File: src/rtl/hbridge_gate_sequencer.sv
// hbridge_gate_sequencer
//   Output stage between the hybrid control laws and the H-bridge gate pins.
//   Sequences start-up (bootstrap pre-charge, forced sigma=1, run), inserts a
//   per-device turn-on dead time, and latches a fault on shoot-through commands.
//   Device map: leg 1 = Q[0] high / Q[2] low, leg 2 = Q[1] high / Q[3] low.
// Ports:
//   i_clock        system clock
//   i_RESET        asynchronous active-low reset
//   i_enable       converter enable (registered before use)
//   i_MOSFET[3:0]  gate command from the selected control law
//   i_fault_clear  fault acknowledge, honoured only while enable is low
//   o_Q[3:0]       registered gate drives
//   o_state[2:0]   FSM state (IDLE=0, BOOT=1, FORCE=2, RUN=3, FAULT=4)
//   o_on           high in RUN (decoded from the state register)
//   o_fault        high in FAULT (decoded from the state register)
module hbridge_gate_sequencer #(
    parameter int unsigned DEADTIME     = 20,
    parameter int unsigned BOOT_CYCLES  = 1000,
    parameter int unsigned FORCE_CYCLES = 1000
) (
    input  logic       i_clock,
    input  logic       i_RESET,
    input  logic       i_enable,
    input  logic [3:0] i_MOSFET,
    input  logic       i_fault_clear,
    output logic [3:0] o_Q,
    output logic [2:0] o_state,
    output logic       o_on,
    output logic       o_fault
);

    localparam int unsigned SCNT_W = 16;
    localparam int unsigned DCNT_W = 8;
    localparam int unsigned NDEV   = 4;

    localparam logic [SCNT_W-1:0] BOOT_LAST  = SCNT_W'(BOOT_CYCLES - 1);
    localparam logic [SCNT_W-1:0] FORCE_LAST = SCNT_W'(FORCE_CYCLES - 1);
    localparam logic [SCNT_W-1:0] DT_S       = SCNT_W'(DEADTIME);
    localparam logic [DCNT_W-1:0] DT_D       = DCNT_W'(DEADTIME);
    localparam logic [SCNT_W-1:0] SCNT_MAX   = '1;

    typedef enum logic [2:0] {
        ST_IDLE  = 3'd0,
        ST_BOOT  = 3'd1,
        ST_FORCE = 3'd2,
        ST_RUN   = 3'd3,
        ST_FAULT = 3'd4
    } state_t;

    state_t              state, state_next;
    logic [SCNT_W-1:0]   scnt, scnt_next;
    logic [DCNT_W-1:0]   dcnt      [NDEV];
    logic [DCNT_W-1:0]   dcnt_next [NDEV];
    logic [3:0]          cmd_r;
    logic                en_r;
    logic [3:0]          q_r;
    logic [3:0]          q_pre, q_next;
    logic [3:0]          run_drv;
    logic                st;

    assign st = (cmd_r[0] & cmd_r[2]) | (cmd_r[1] & cmd_r[3]);

    // State, counters, input capture and gate drive registers
    always_ff @(posedge i_clock or negedge i_RESET) begin
        if (!i_RESET) begin
            state <= ST_IDLE;
            scnt  <= '0;
            cmd_r <= '0;
            en_r  <= 1'b0;
            q_r   <= '0;
            for (int n = 0; n < int'(NDEV); n++) begin
                dcnt[n] <= '0;
            end
        end else begin
            state <= state_next;
            scnt  <= scnt_next;
            cmd_r <= i_MOSFET;
            en_r  <= i_enable;
            q_r   <= q_next;
            for (int n = 0; n < int'(NDEV); n++) begin
                dcnt[n] <= dcnt_next[n];
            end
        end
    end

    // Next state, counters and next gate drive
    always_comb begin
        state_next = state;
        scnt_next  = '0;
        q_pre      = '0;
        q_next     = '0;
        run_drv    = '0;
        for (int n = 0; n < int'(NDEV); n++) begin
            dcnt_next[n] = '0;
        end

        // Fault entry outranks enable drop, which outranks timer expiry
        case (state)
            ST_IDLE:  if (en_r) state_next = ST_BOOT;
            ST_BOOT: begin
                if (!en_r)                  state_next = ST_IDLE;
                else if (scnt == BOOT_LAST) state_next = ST_FORCE;
            end
            ST_FORCE: begin
                if (!en_r)                   state_next = ST_IDLE;
                else if (scnt == FORCE_LAST) state_next = ST_RUN;
            end
            ST_RUN: begin
                if (st)         state_next = ST_FAULT;
                else if (!en_r) state_next = ST_IDLE;
            end
            ST_FAULT: if (i_fault_clear && !en_r) state_next = ST_IDLE;
            default:  state_next = ST_IDLE;
        endcase

        if (state_next != state)   scnt_next = '0;
        else if (scnt == SCNT_MAX) scnt_next = scnt;
        else                       scnt_next = scnt + SCNT_W'(1);

        // Dead-time counters run only in RUN; elsewhere they hold the preload
        // that lets the forced 1001 pattern carry straight into RUN.
        for (int n = 0; n < int'(NDEV); n++) begin
            run_drv[n] = cmd_r[n] & (dcnt[n] == DT_D);
            if (state == ST_RUN) begin
                if (!cmd_r[n])          dcnt_next[n] = '0;
                else if (dcnt[n] == DT_D) dcnt_next[n] = dcnt[n];
                else                    dcnt_next[n] = dcnt[n] + DCNT_W'(1);
            end else begin
                dcnt_next[n] = (n == 0 || n == 3) ? DT_D : '0;
            end
        end

        // Drive pattern for the state being entered, so o_Q tracks o_state
        case (state_next)
            ST_BOOT:  q_pre = 4'b1100;
            ST_FORCE: q_pre = {1'b1, 1'b0, 1'b0, (scnt_next >= DT_S)};
            ST_RUN:   q_pre = run_drv;
            default:  q_pre = 4'b0000;
        endcase

        // Never allow both devices of a leg on together
        q_next = q_pre;
        if (q_pre[0] & q_pre[2]) begin
            q_next[0] = 1'b0;
            q_next[2] = 1'b0;
        end
        if (q_pre[1] & q_pre[3]) begin
            q_next[1] = 1'b0;
            q_next[3] = 1'b0;
        end
    end

    assign o_Q     = q_r;
    assign o_state = state;
    assign o_on    = (state == ST_RUN);
    assign o_fault = (state == ST_FAULT);

endmodule
File: config.mk
export PLATFORM = ihp-sg13g2
export DESIGN_NAME = hbridge_gate_sequencer
export DESIGN_NICKNAME = d
export VERILOG_FILES = /design/src/rtl/hbridge_gate_sequencer.sv
export SDC_FILE = /design/constraint.sdc
export NUM_CORES = 1
export LEC_CHECK = 0
export BUFFER_PORTS_ARGS = -buffer_cell sg13g2_buf_1
export CAP_MARGIN = 20
export CORE_AREA = 25 25 127 130
export DETAILED_ROUTE_END_ITERATION = 8
export DIE_AREA = 0 0 152 155
export HOLD_SLACK_MARGIN = 0.15
export PLACE_DENSITY = 0.76
export SLEW_MARGIN = 20
export SYNTH_ARGS = -nofsm -noshare
export SYNTH_HDL_FRONTEND = slang
export SYNTH_SLANG_ARGS = --single-unit
export TNS_END_PERCENT = 20
File: constraint.sdc
create_clock -name i_clock -period 1.3 [get_ports i_clock]
set_input_delay 0.13 -clock i_clock [delete_from_list [all_inputs] [get_ports i_clock]]
set_output_delay 0.13 -clock i_clock [all_outputs]
set_load 0.005 [all_outputs]
==> results of run 1 <==
-- logic make-up after synthesis --
family | count (synthesis)
AO/OA/AOI/OAI | 37
multiplexers | 2
flip-flops | 60
AND/OR/NAND/NOR | 146
buffers and inverters | 29
XOR/XNOR | 37
-- critical path: cells and delay by family (launching register included) --
family,cells,cell delay (ps)
flops,1,200
simple gates,3,440
buf+inv,3,360
compound gates,1,100
-- routing by layer --
layer   share of wire (%)  wire length (um)  vias to the layer above
Metal1                  -                 -                     1281
Metal2                 56              4841                     1058
Metal3                 40              3482                       50
Metal4                3.9               342                        3
Metal5               0.14                12                        -
-- what timing repair did --
item / 4_1_cts / 5_1_grt
hold buffers: 6 / 0
setup endpoints to repair: 17 / 17
endpoints found under the hold margin: 6 / 0
pin swaps: 1 / 7
gates resized for setup: 3 / 12
setup buffers: 2 / 5
-- layout make-up --
class / count / area [um2]
clock buffer: 17 / 391.9
clock inverter: 4 / 21.77
fill: 529 / 3970
inverter: 23 / 127.0
multi-input combinational: 222 / 2293
sequential: 60 / 2952
timing repair buffer: 69 / 580.6
-- how the worst min path moves through the flow --
stage	to	depth (start not counted)	slack, ps	start
global placement	cmd_r[0]	1	220	i_MOSFET[0]
CTS	dcnt[8]	2	180	i_RESET
finish	dcnt[8]	2	190	i_RESET
detailed placement	en_r	1	210	i_enable
floorplan	cmd_r[0]	0	160	i_MOSFET[0]
global route	dcnt[8]	2	190	i_RESET
-- Yosys cell counts, types with 4 or more instances --
library cell,n
nand2_1,21
a21oi_1,19
xnor2_1,21
dfrbpq_1,60
xor2_1,16
o21ai_1,11
nor3_1,16
and3_1,5
inv_1,22
nor2_1,43
nand3_1,18
nand4_1,10
and4_1,4
nand2b_1,4
nor4_1,7
-- where the power goes --
group	switching (W)	internal [W]
registers	0.0000139	0.00249
logic	0.0000595	0.0000428
clock network	0.000518	0.000934
total	0.000592	0.00347
-- through the flow --
step | total power (W) | TNS (ps)
3_3_place_gp | 0.002615 | -10.12
4_1_cts | 0.004086 | 0
2_1_floorplan | 0.002569 | 0
5_1_grt | 0.004184 | -0.9096
3_5_place_dp | 0.002618 | -228.4
6_report | 0.004062 | 0
-- flip-flops by register name, indices dropped and copies added (netlist names) --
| signal | flops |
|---|---|
| dcnt | 32 |
| scnt | 16 |
| cmd_r | 4 |
| o_Q | 4 |
| o_state | 3 |
| en_r | 1 |
==> impl_metrics.yaml, run 1 <==
drt:
  wl_per_cell_um: 21.97
  dr.pass1.iters: 4
  drt_iter0_markers: 128
  vias_per_cell: 6.056
  drcViolationCount: 0
  ant_nets: 0
  vias: 2392
  wl_mm: 8.679
setup_path:
  cp_max_fo: 7
  arrival_ps: 1430
  critPathMaxStageDelay_ps: 200
  crit_start: "scnt[3]"
  slowest_stage: "dfrbpq_2"
  r2r_slack_ps: 70
  rr_worst_depth: 7
  path_common_cell: "buf_1"
  r2r-start: "scnt[3]"
  reg2reg_to: "scnt[3]"
  path_class: "reg -> reg"
  cp_cell_sequence: "buf_1 > nand4_1 > buf_1 > nor4_2 > nand2b_1 > buf_1 > a21oi_1"
  crit_end: "scnt[3]"
  crit_required_ps: 1500
  critPathCaptureType: "flip-flop"
  startpoint_type: "flip-flop"
sta:
  layout_min_cycle_time_ps: 1226
  fmax_mhz: 815.5
  slew_headroom_pct: 90.77
  hold_viol: 0
  worst_slack_ps: 73.77
  fin_hold_ws_ps: 188.0
  slew_viol_final: 0
  period_share_pct: 94.33
  skew_ps: 4.103
  setup_viol: 0
  worst_pin_slew_ps: 231.3
  drv_fanout: 1
power_and_ir_drop:
  power_density_mw_per_mm2: 638.0
  leakage_nw: 280.2
  vdd_drop_max_v: 0.003840
synth:
  syn_nets: 319
  avgSynthCellArea_um2: 17.56
  synth_top_area_share_pct: 53.82
  syn_area_mm2: 0.005461
  synth_compound_area_share_pct: 6.610
  ys.flop_type: "dfrbpq_1"
  synth-xor-area-share_pct: 9.834
  synthSimpleGateAreaFrac_pct: 24.78
  synth_cell_type_count: 35
  synth_top_area_cell: "dfrbpq_1"
  muxShareOfSynthArea_pct: 0.6645
  yosysWarnings: 1
  yosysSeqAreaShare_pct: 53.82
  synthTopCellsByArea: "dfrbpq_1 54%, nor2_1 5.7%, xnor2_1 5.6%"
  ys_ff_latch: 60
  netlist_instances: 311
  synth_comb_area_leader: "simple AND/OR/NAND/NOR gates"
finish:
  final_cells: 395
  finish.utilization_pct: 61.59
  final_cell_mix: "53 x dfrbpq_1, 52 x buf_1, 43 x nor2_1, 26 x inv_1"
  fin_nets: 401
  layout_commonest_cell: "dfrbpq_1"
  finalInstanceArea_mm2: 0.006367
  area_growth_syn_to_layout_pct: 16.58
  final_layout_size_suffix_gt1_share_pct: 11.39
  diodes: 0
placement:
  post-place-cells: 361
  hpwl_mm: 6.403
  routabilityCongestion: 0.4711
  place_area_mm2: 0.005766
  dpl_worst_slack_ps: -35.47
  port_buffers: 16
floorplan:
  die_h_um: 155
  die_x_um: 152
  fp.dieArea_mm2: 0.02356
  rows: 27
  tapCellCount: 0
  io_pins: 17
  initial_core_util_pct: 52.83
  core_area_mm2: 0.01034
global_route:
  grt.total_usage_pct: 5.285
  metal4_usage_pct: 0
  metal3_usage_pct: 7.578
  grt_pass1_wl_mm: 14.21
  overflow: 0
  grt_max_degree: 17
  use_metal2_pct: 14.42
  top_usage_layer: "Metal2"
  grt_pass1_vias: 2439
  antenna_found_initial: 0
clock_tree:
  cts_tree: "done"
  clockRootBuffer: "buf_4"
  clk_latency_ps: 330
  cts.sinks: 60
  cts_buffers: 17
  cts_buffer_depth: 2
  cts_max_level: 4
  clk_pin_slew_ps: 30
run:
  drv_cap: 0
run_status:
  violations: "max-fanout violations"
  status: "complete, but fails checks"
min_path:
  worstHoldPathType: "in -> async"
No activity file was read; power rests on OpenSTA's default activity.
==> run 2: changes to the inputs <==
Settings changed: CORE_AREA 25 25 127 130 to 25 25 143 146, DIE_AREA 0 0 152 155 to 0 0 168 171, PLACE_DENSITY 0.76 to unset.
==> run 2 against run 1 <==
Against the previous run:
- the run still ends with max-fanout violations unresolved
- routed wire length down 1.0%
- clock-buffer cell count stayed put
- global-route usage shrank 0.93 points
- power hardly changed
- utilization is 15 points lower
- cell area increased by 0.26%
- clock skew is 1.3 ps lower
- via count down 1.3%
- die area grew 22%
- final cell count shrank 0.25%
- sequential power is essentially flat
- sequential cell count is the same
==> impl_metrics.yaml, run 2 (same netlist as run 1, synthesis figures left out) <==
setup_path:
  startpoint_type: "flip-flop"
  cp_max_fo: 6
  arrival_ps: 1440
  path_class: "reg -> reg"
  crit_required_ps: 1510
  critPathCaptureType: "flip-flop"
power_and_ir_drop:
  leakage_nw: 491.0
  power_w: 0.004064
  power_density_mw_per_mm2: 636.8
  vdd_drop_max_v: 0.007937
floorplan:
  io_pins: 17
  rows: 31
  die_x_um: 168
  core_area_mm2: 0.01372
  initial_core_util_pct: 39.79
  die_h_um: 171
  tapCellCount: 0
  fp.dieArea_mm2: 0.02873
finish:
  finish.utilization_pct: 46.51
  finalInstanceArea_mm2: 0.006383
  final_cell_mix: "58 x dfrbpq_1, 47 x buf_1, 43 x nor2_1, 26 x inv_1"
  multi_input_area_mm2: 0.002312
  final_layout_size_suffix_gt1_share_pct: 11.42
  largest_reg_flops: 32
  diodes: 0
  layout_commonest_cell: "dfrbpq_1"
  seqCellArea_mm2: 0.002943
  top_regs: "dcnt x32, scnt x16"
  largest-register: "dcnt"
  fin_nets: 400
  final_cells: 394
  area_growth_syn_to_layout_pct: 16.88
  nFillCells: 807
sta:
  rsz0062_at_grt: "yes"
  layout_min_cycle_time_ps: 1232
  fmax_mhz: 811.8
  setup_viol: 0
  hold_viol: 0
  period_share_pct: 94.76
  slew_headroom_pct: 90.61
  skew_ps: 2.844
  fin_setup_tns_ps: 0
  worst_pin_slew_ps: 235.5
  slew_viol_final: 0
  drv_fanout: 1
global_route:
  overflow: 0
  grt_pass1_wl_mm: 14.43
  grt.total_usage_pct: 4.351
  grt_max_degree: 17
  grt_pass1_vias: 2443
  antenna_found_initial: 0
placement:
  routabilityCongestion: 0.4813
  hpwl_mm: 6.439
  place_area_mm2: 0.005810
  port_buffers: 16
  post-place-cells: 365
clock_tree:
  clockRootBuffer: "buf_4"
  cts_tree: "done"
  clk_latency_ps: 330
  cts_max_level: 4
  clk_pin_slew_ps: 30
  cts_buffer_depth: 2
  cts.sinks: 60
  cts_buffers: 17
drt:
  dr.pass1.iters: 4
  drcViolationCount: 0
  ant_nets: 0
  vias: 2361
  drt_iter0_markers: 144
  wl_mm: 8.592
  vias_per_cell: 5.992
  wl_per_cell_um: 21.81
run_status:
  status: "complete, but fails checks"
  violations: "max-fanout violations"
min_path:
  worstHoldPathType: "in -> reg"
run:
  drv_cap: 0
-- run 2: cell count changes in the layout (fill, tap and decap cells not counted), sizes merged --
| cell | before | now |
|---|---|---|
| buf | 80 | 78 |
| dlygate4sd3 | 6 | 7 |
-- run 2: routing by layer --
layer | wire, um | GRT usage [%] | vias up
Metal5 | 0 | 0 | -
Metal4 | 188 | 0.01589 | 0
Metal3 | 3593 | 6.524 | 35
Metal2 | 4810 | 11.47 | 1043
Metal1 | - | - | 1283
-- run 2: through the flow --
stage / hold slack [ps] / worst slack (ps)
finish: 253.2 / 68.11
global placement: 216.0 / 38.40
floorplan: 162.2 / 94.99
CTS: 242.4 / 20.60
detailed placement: 214.8 / -2.420
global route: 229.9 / -17.60
-- run 2: cell type report --
class	count	area share, %
Inverter	23	1.990
Clock buffer	17	6.140
Multi-Input combinational cell	222	36.21
Sequential cell	60	46.11
Clock inverter	4	0.3411
Timing Repair Buffer	68	9.210
-- run 2: final timing paths --
| path | startpoint | to | slack (ps) | cells after the start |
|---|---|---|---|---|
| max | scnt[10] | o_Q[0] | 70 | 7 |
| max in group asynchronous | i_RESET | dcnt[19] | 440 | 4 |
| min reg2reg | dcnt[8] | dcnt[8] | 310 | 1 |
| min in group asynchronous | i_RESET | scnt[14] | 450 | 2 |
| max reg2reg | scnt[10] | o_Q[0] | 70 | 7 |
| min | i_enable | en_r | 250 | 2 |
-- run 2: critical path: stages, from the launching register on --
cell and delay [ps]:
dfrbpq_1 220, buf_1 150, nand4_1 160, mux2_1 160
o21ai_1 100, and4_2 190, or3_1 80, a21oi_1 50
-- run 2: where the power goes --
group	switching (W)	internal, W	total, W
Combinational	0.0000602	0.0000448	0.000105
Sequential	0.0000141	0.00249	0.00251
Clock	0.000519	0.000934	0.00145
Total	0.000593	0.00347	0.00406
-- run 2: timing repair --
action	4_1_cts	5_1_grt
hold buffers	7	0
pin swaps	1	2
endpoints found under the hold margin	9	0
setup buffers	1	0
gates resized for setup	0	10
endpoints found under the setup margin	12	14
==> run 3: changes to the inputs <==
Settings changed: CORE_AREA 25 25 143 146 to 25 25 161 164, DIE_AREA 0 0 168 171 to 0 0 186 189.
==> run 3 against run 2 <==
Against the previous run:
- the run still ends with max-fanout violations unresolved
- via count up 0.30%
- utilization down 12 points
- power about the same
- global-route usage fell by 0.74 points
- worst setup slack got worse by 24 ps
- sequential cell count is the same
- sequential power about the same
- hold slack got worse by 25 ps
- maximum frequency down 1.9%
- highest routed layer unchanged
==> impl_metrics.yaml, run 3 (same netlist as run 1, synthesis figures left out) <==
finish:
  final_cell_mix: "52 x dfrbpq_1, 45 x buf_1, 43 x nor2_1, 26 x inv_1"
  layout_commonest_cell: "dfrbpq_1"
  largest-register: "dcnt"
  final_layout_size_suffix_gt1_share_pct: 11.63
  top_regs: "dcnt x32, scnt x16"
  final_cells: 387
  diodes: 0
  fin_nets: 393
  finalInstanceArea_mm2: 0.006318
  area_growth_syn_to_layout_pct: 15.68
  largest_reg_flops: 32
clock_tree:
  cts_max_level: 4
  clockRootBuffer: "buf_4"
  clk_pin_slew_ps: 30
  clk_latency_ps: 330
  cts_buffers: 17
  cts_buffer_depth: 2
  cts.sinks: 60
  cts_tree: "done"
drt:
  vias: 2368
  drcViolationCount: 0
  vias_per_cell: 6.119
  ant_nets: 0
  wl_per_cell_um: 22.56
  drt_iter0_markers: 171
  wl_mm: 8.730
  dr.pass1.iters: 4
global_route:
  antenna_found_initial: 0
  grt_pass1_vias: 2417
  overflow: 0
  grt_max_degree: 17
  grt.total_usage_pct: 3.610
  grt_pass1_wl_mm: 14.42
setup_path:
  crit_required_ps: 1500
  critPathCaptureType: "flip-flop"
  cp_max_fo: 6
  startpoint_type: "flip-flop"
  arrival_ps: 1460
  path_class: "reg -> reg"
sta:
  worst_pin_slew_ps: 204.4
  setup_viol: 0
  fmax_mhz: 796.1
  hold_viol: 0
  drv_fanout: 1
  fin_hold_ws_ps: 228.6
  slew_viol_final: 0
  period_share_pct: 96.63
  rsz0062_at_grt: "yes"
  slew_headroom_pct: 91.85
  skew_ps: 3.074
  layout_min_cycle_time_ps: 1256
power_and_ir_drop:
  power_w: 0.004060
  power_density_mw_per_mm2: 642.7
  leakage_nw: 786.2
  vdd_drop_max_v: 0.01255
floorplan:
  tapCellCount: 0
  die_x_um: 186
  io_pins: 17
  core_area_mm2: 0.01842
  fp.dieArea_mm2: 0.03515
  rows: 36
  initial_core_util_pct: 29.65
  die_h_um: 189
min_path:
  worstHoldPathType: "in -> async"
placement:
  port_buffers: 16
  post-place-cells: 359
  hpwl_mm: 6.644
  routabilityCongestion: 0.4945
  place_area_mm2: 0.005764
run_status:
  violations: "max-fanout violations"
  status: "complete, but fails checks"
run:
  drv_cap: 0
[run 3: changes by cell type in the layout (fill, tap and decap cells not counted), sizes merged]
cell         change
buf              -6
dlygate4sd3      -1
[run 3: stage by stage]
step / TNS, ps / util, % / worst slack (ps)
6_report: 0 / 34.30 / 43.84
5_1_grt: -33.69 / 34.30 / -14.06
4_1_cts: 0 / 34.13 / 0.8574
3_5_place_dp: -196.2 / 31.29 / -22.40
3_3_place_gp: 0 / 31.29 / 46.38
2_1_floorplan: 0 / - / 94.99
[run 3: what timing repair did]
item / 4_1_cts / 5_1_grt
resized for setup: 6 / 10
hold endpoints to repair: 6 / 0
pin swaps: 0 / 4
setup buffers: 0 / 1
endpoints found under the setup margin: 17 / 18
hold buffers: 6 / 0
[run 3: final cells by class]
type / instances / area, um2
Sequential cell: 60 / 2954
Fill cell: 1178 / 12100
Timing Repair Buffer: 61 / 529.8
Multi-Input combinational cell: 222 / 2293
Inverter: 23 / 127.0
Clock buffer: 17 / 391.9
Clock inverter: 4 / 21.77
[run 3: critical path, cell delays in order, from the launching register on]
cell and delay, ps:
dfrbpq_2 210, and3_2 160, nand3_1 110, buf_2 120, or4_1 170, and3_1 100, inv_1 50, nand3b_1 110
a21oi_2 90
[run 3: layer usage]
metal	global-route usage, %	wire, um
Metal4	0	231
Metal5	0	0
Metal3	5.804	3665
Metal2	8.917	4834
[run 3: worst paths after layout]
check	cells past startpoint	endpoint	slack, ps	from
max	8	o_Q[0]	40	scnt[7]
min	2	dcnt[16]	230	i_RESET
max reg2reg	8	o_Q[0]	40	scnt[7]
min reg2reg	1	dcnt[8]	310	dcnt[8]
max in group asynchronous	3	cmd_r[3]	820	i_RESET
min in group i_clock	2	cmd_r[1]	260	i_MOSFET[1]
[run 3: power breakdown]
part	switching, W	total (W)	internal, W
Combinational	0.0000571	0.000101	0.0000434
Clock	0.000513	0.00145	0.000933
Sequential	0.0000174	0.00251	0.00249
Total	0.000588	0.00406	0.00347
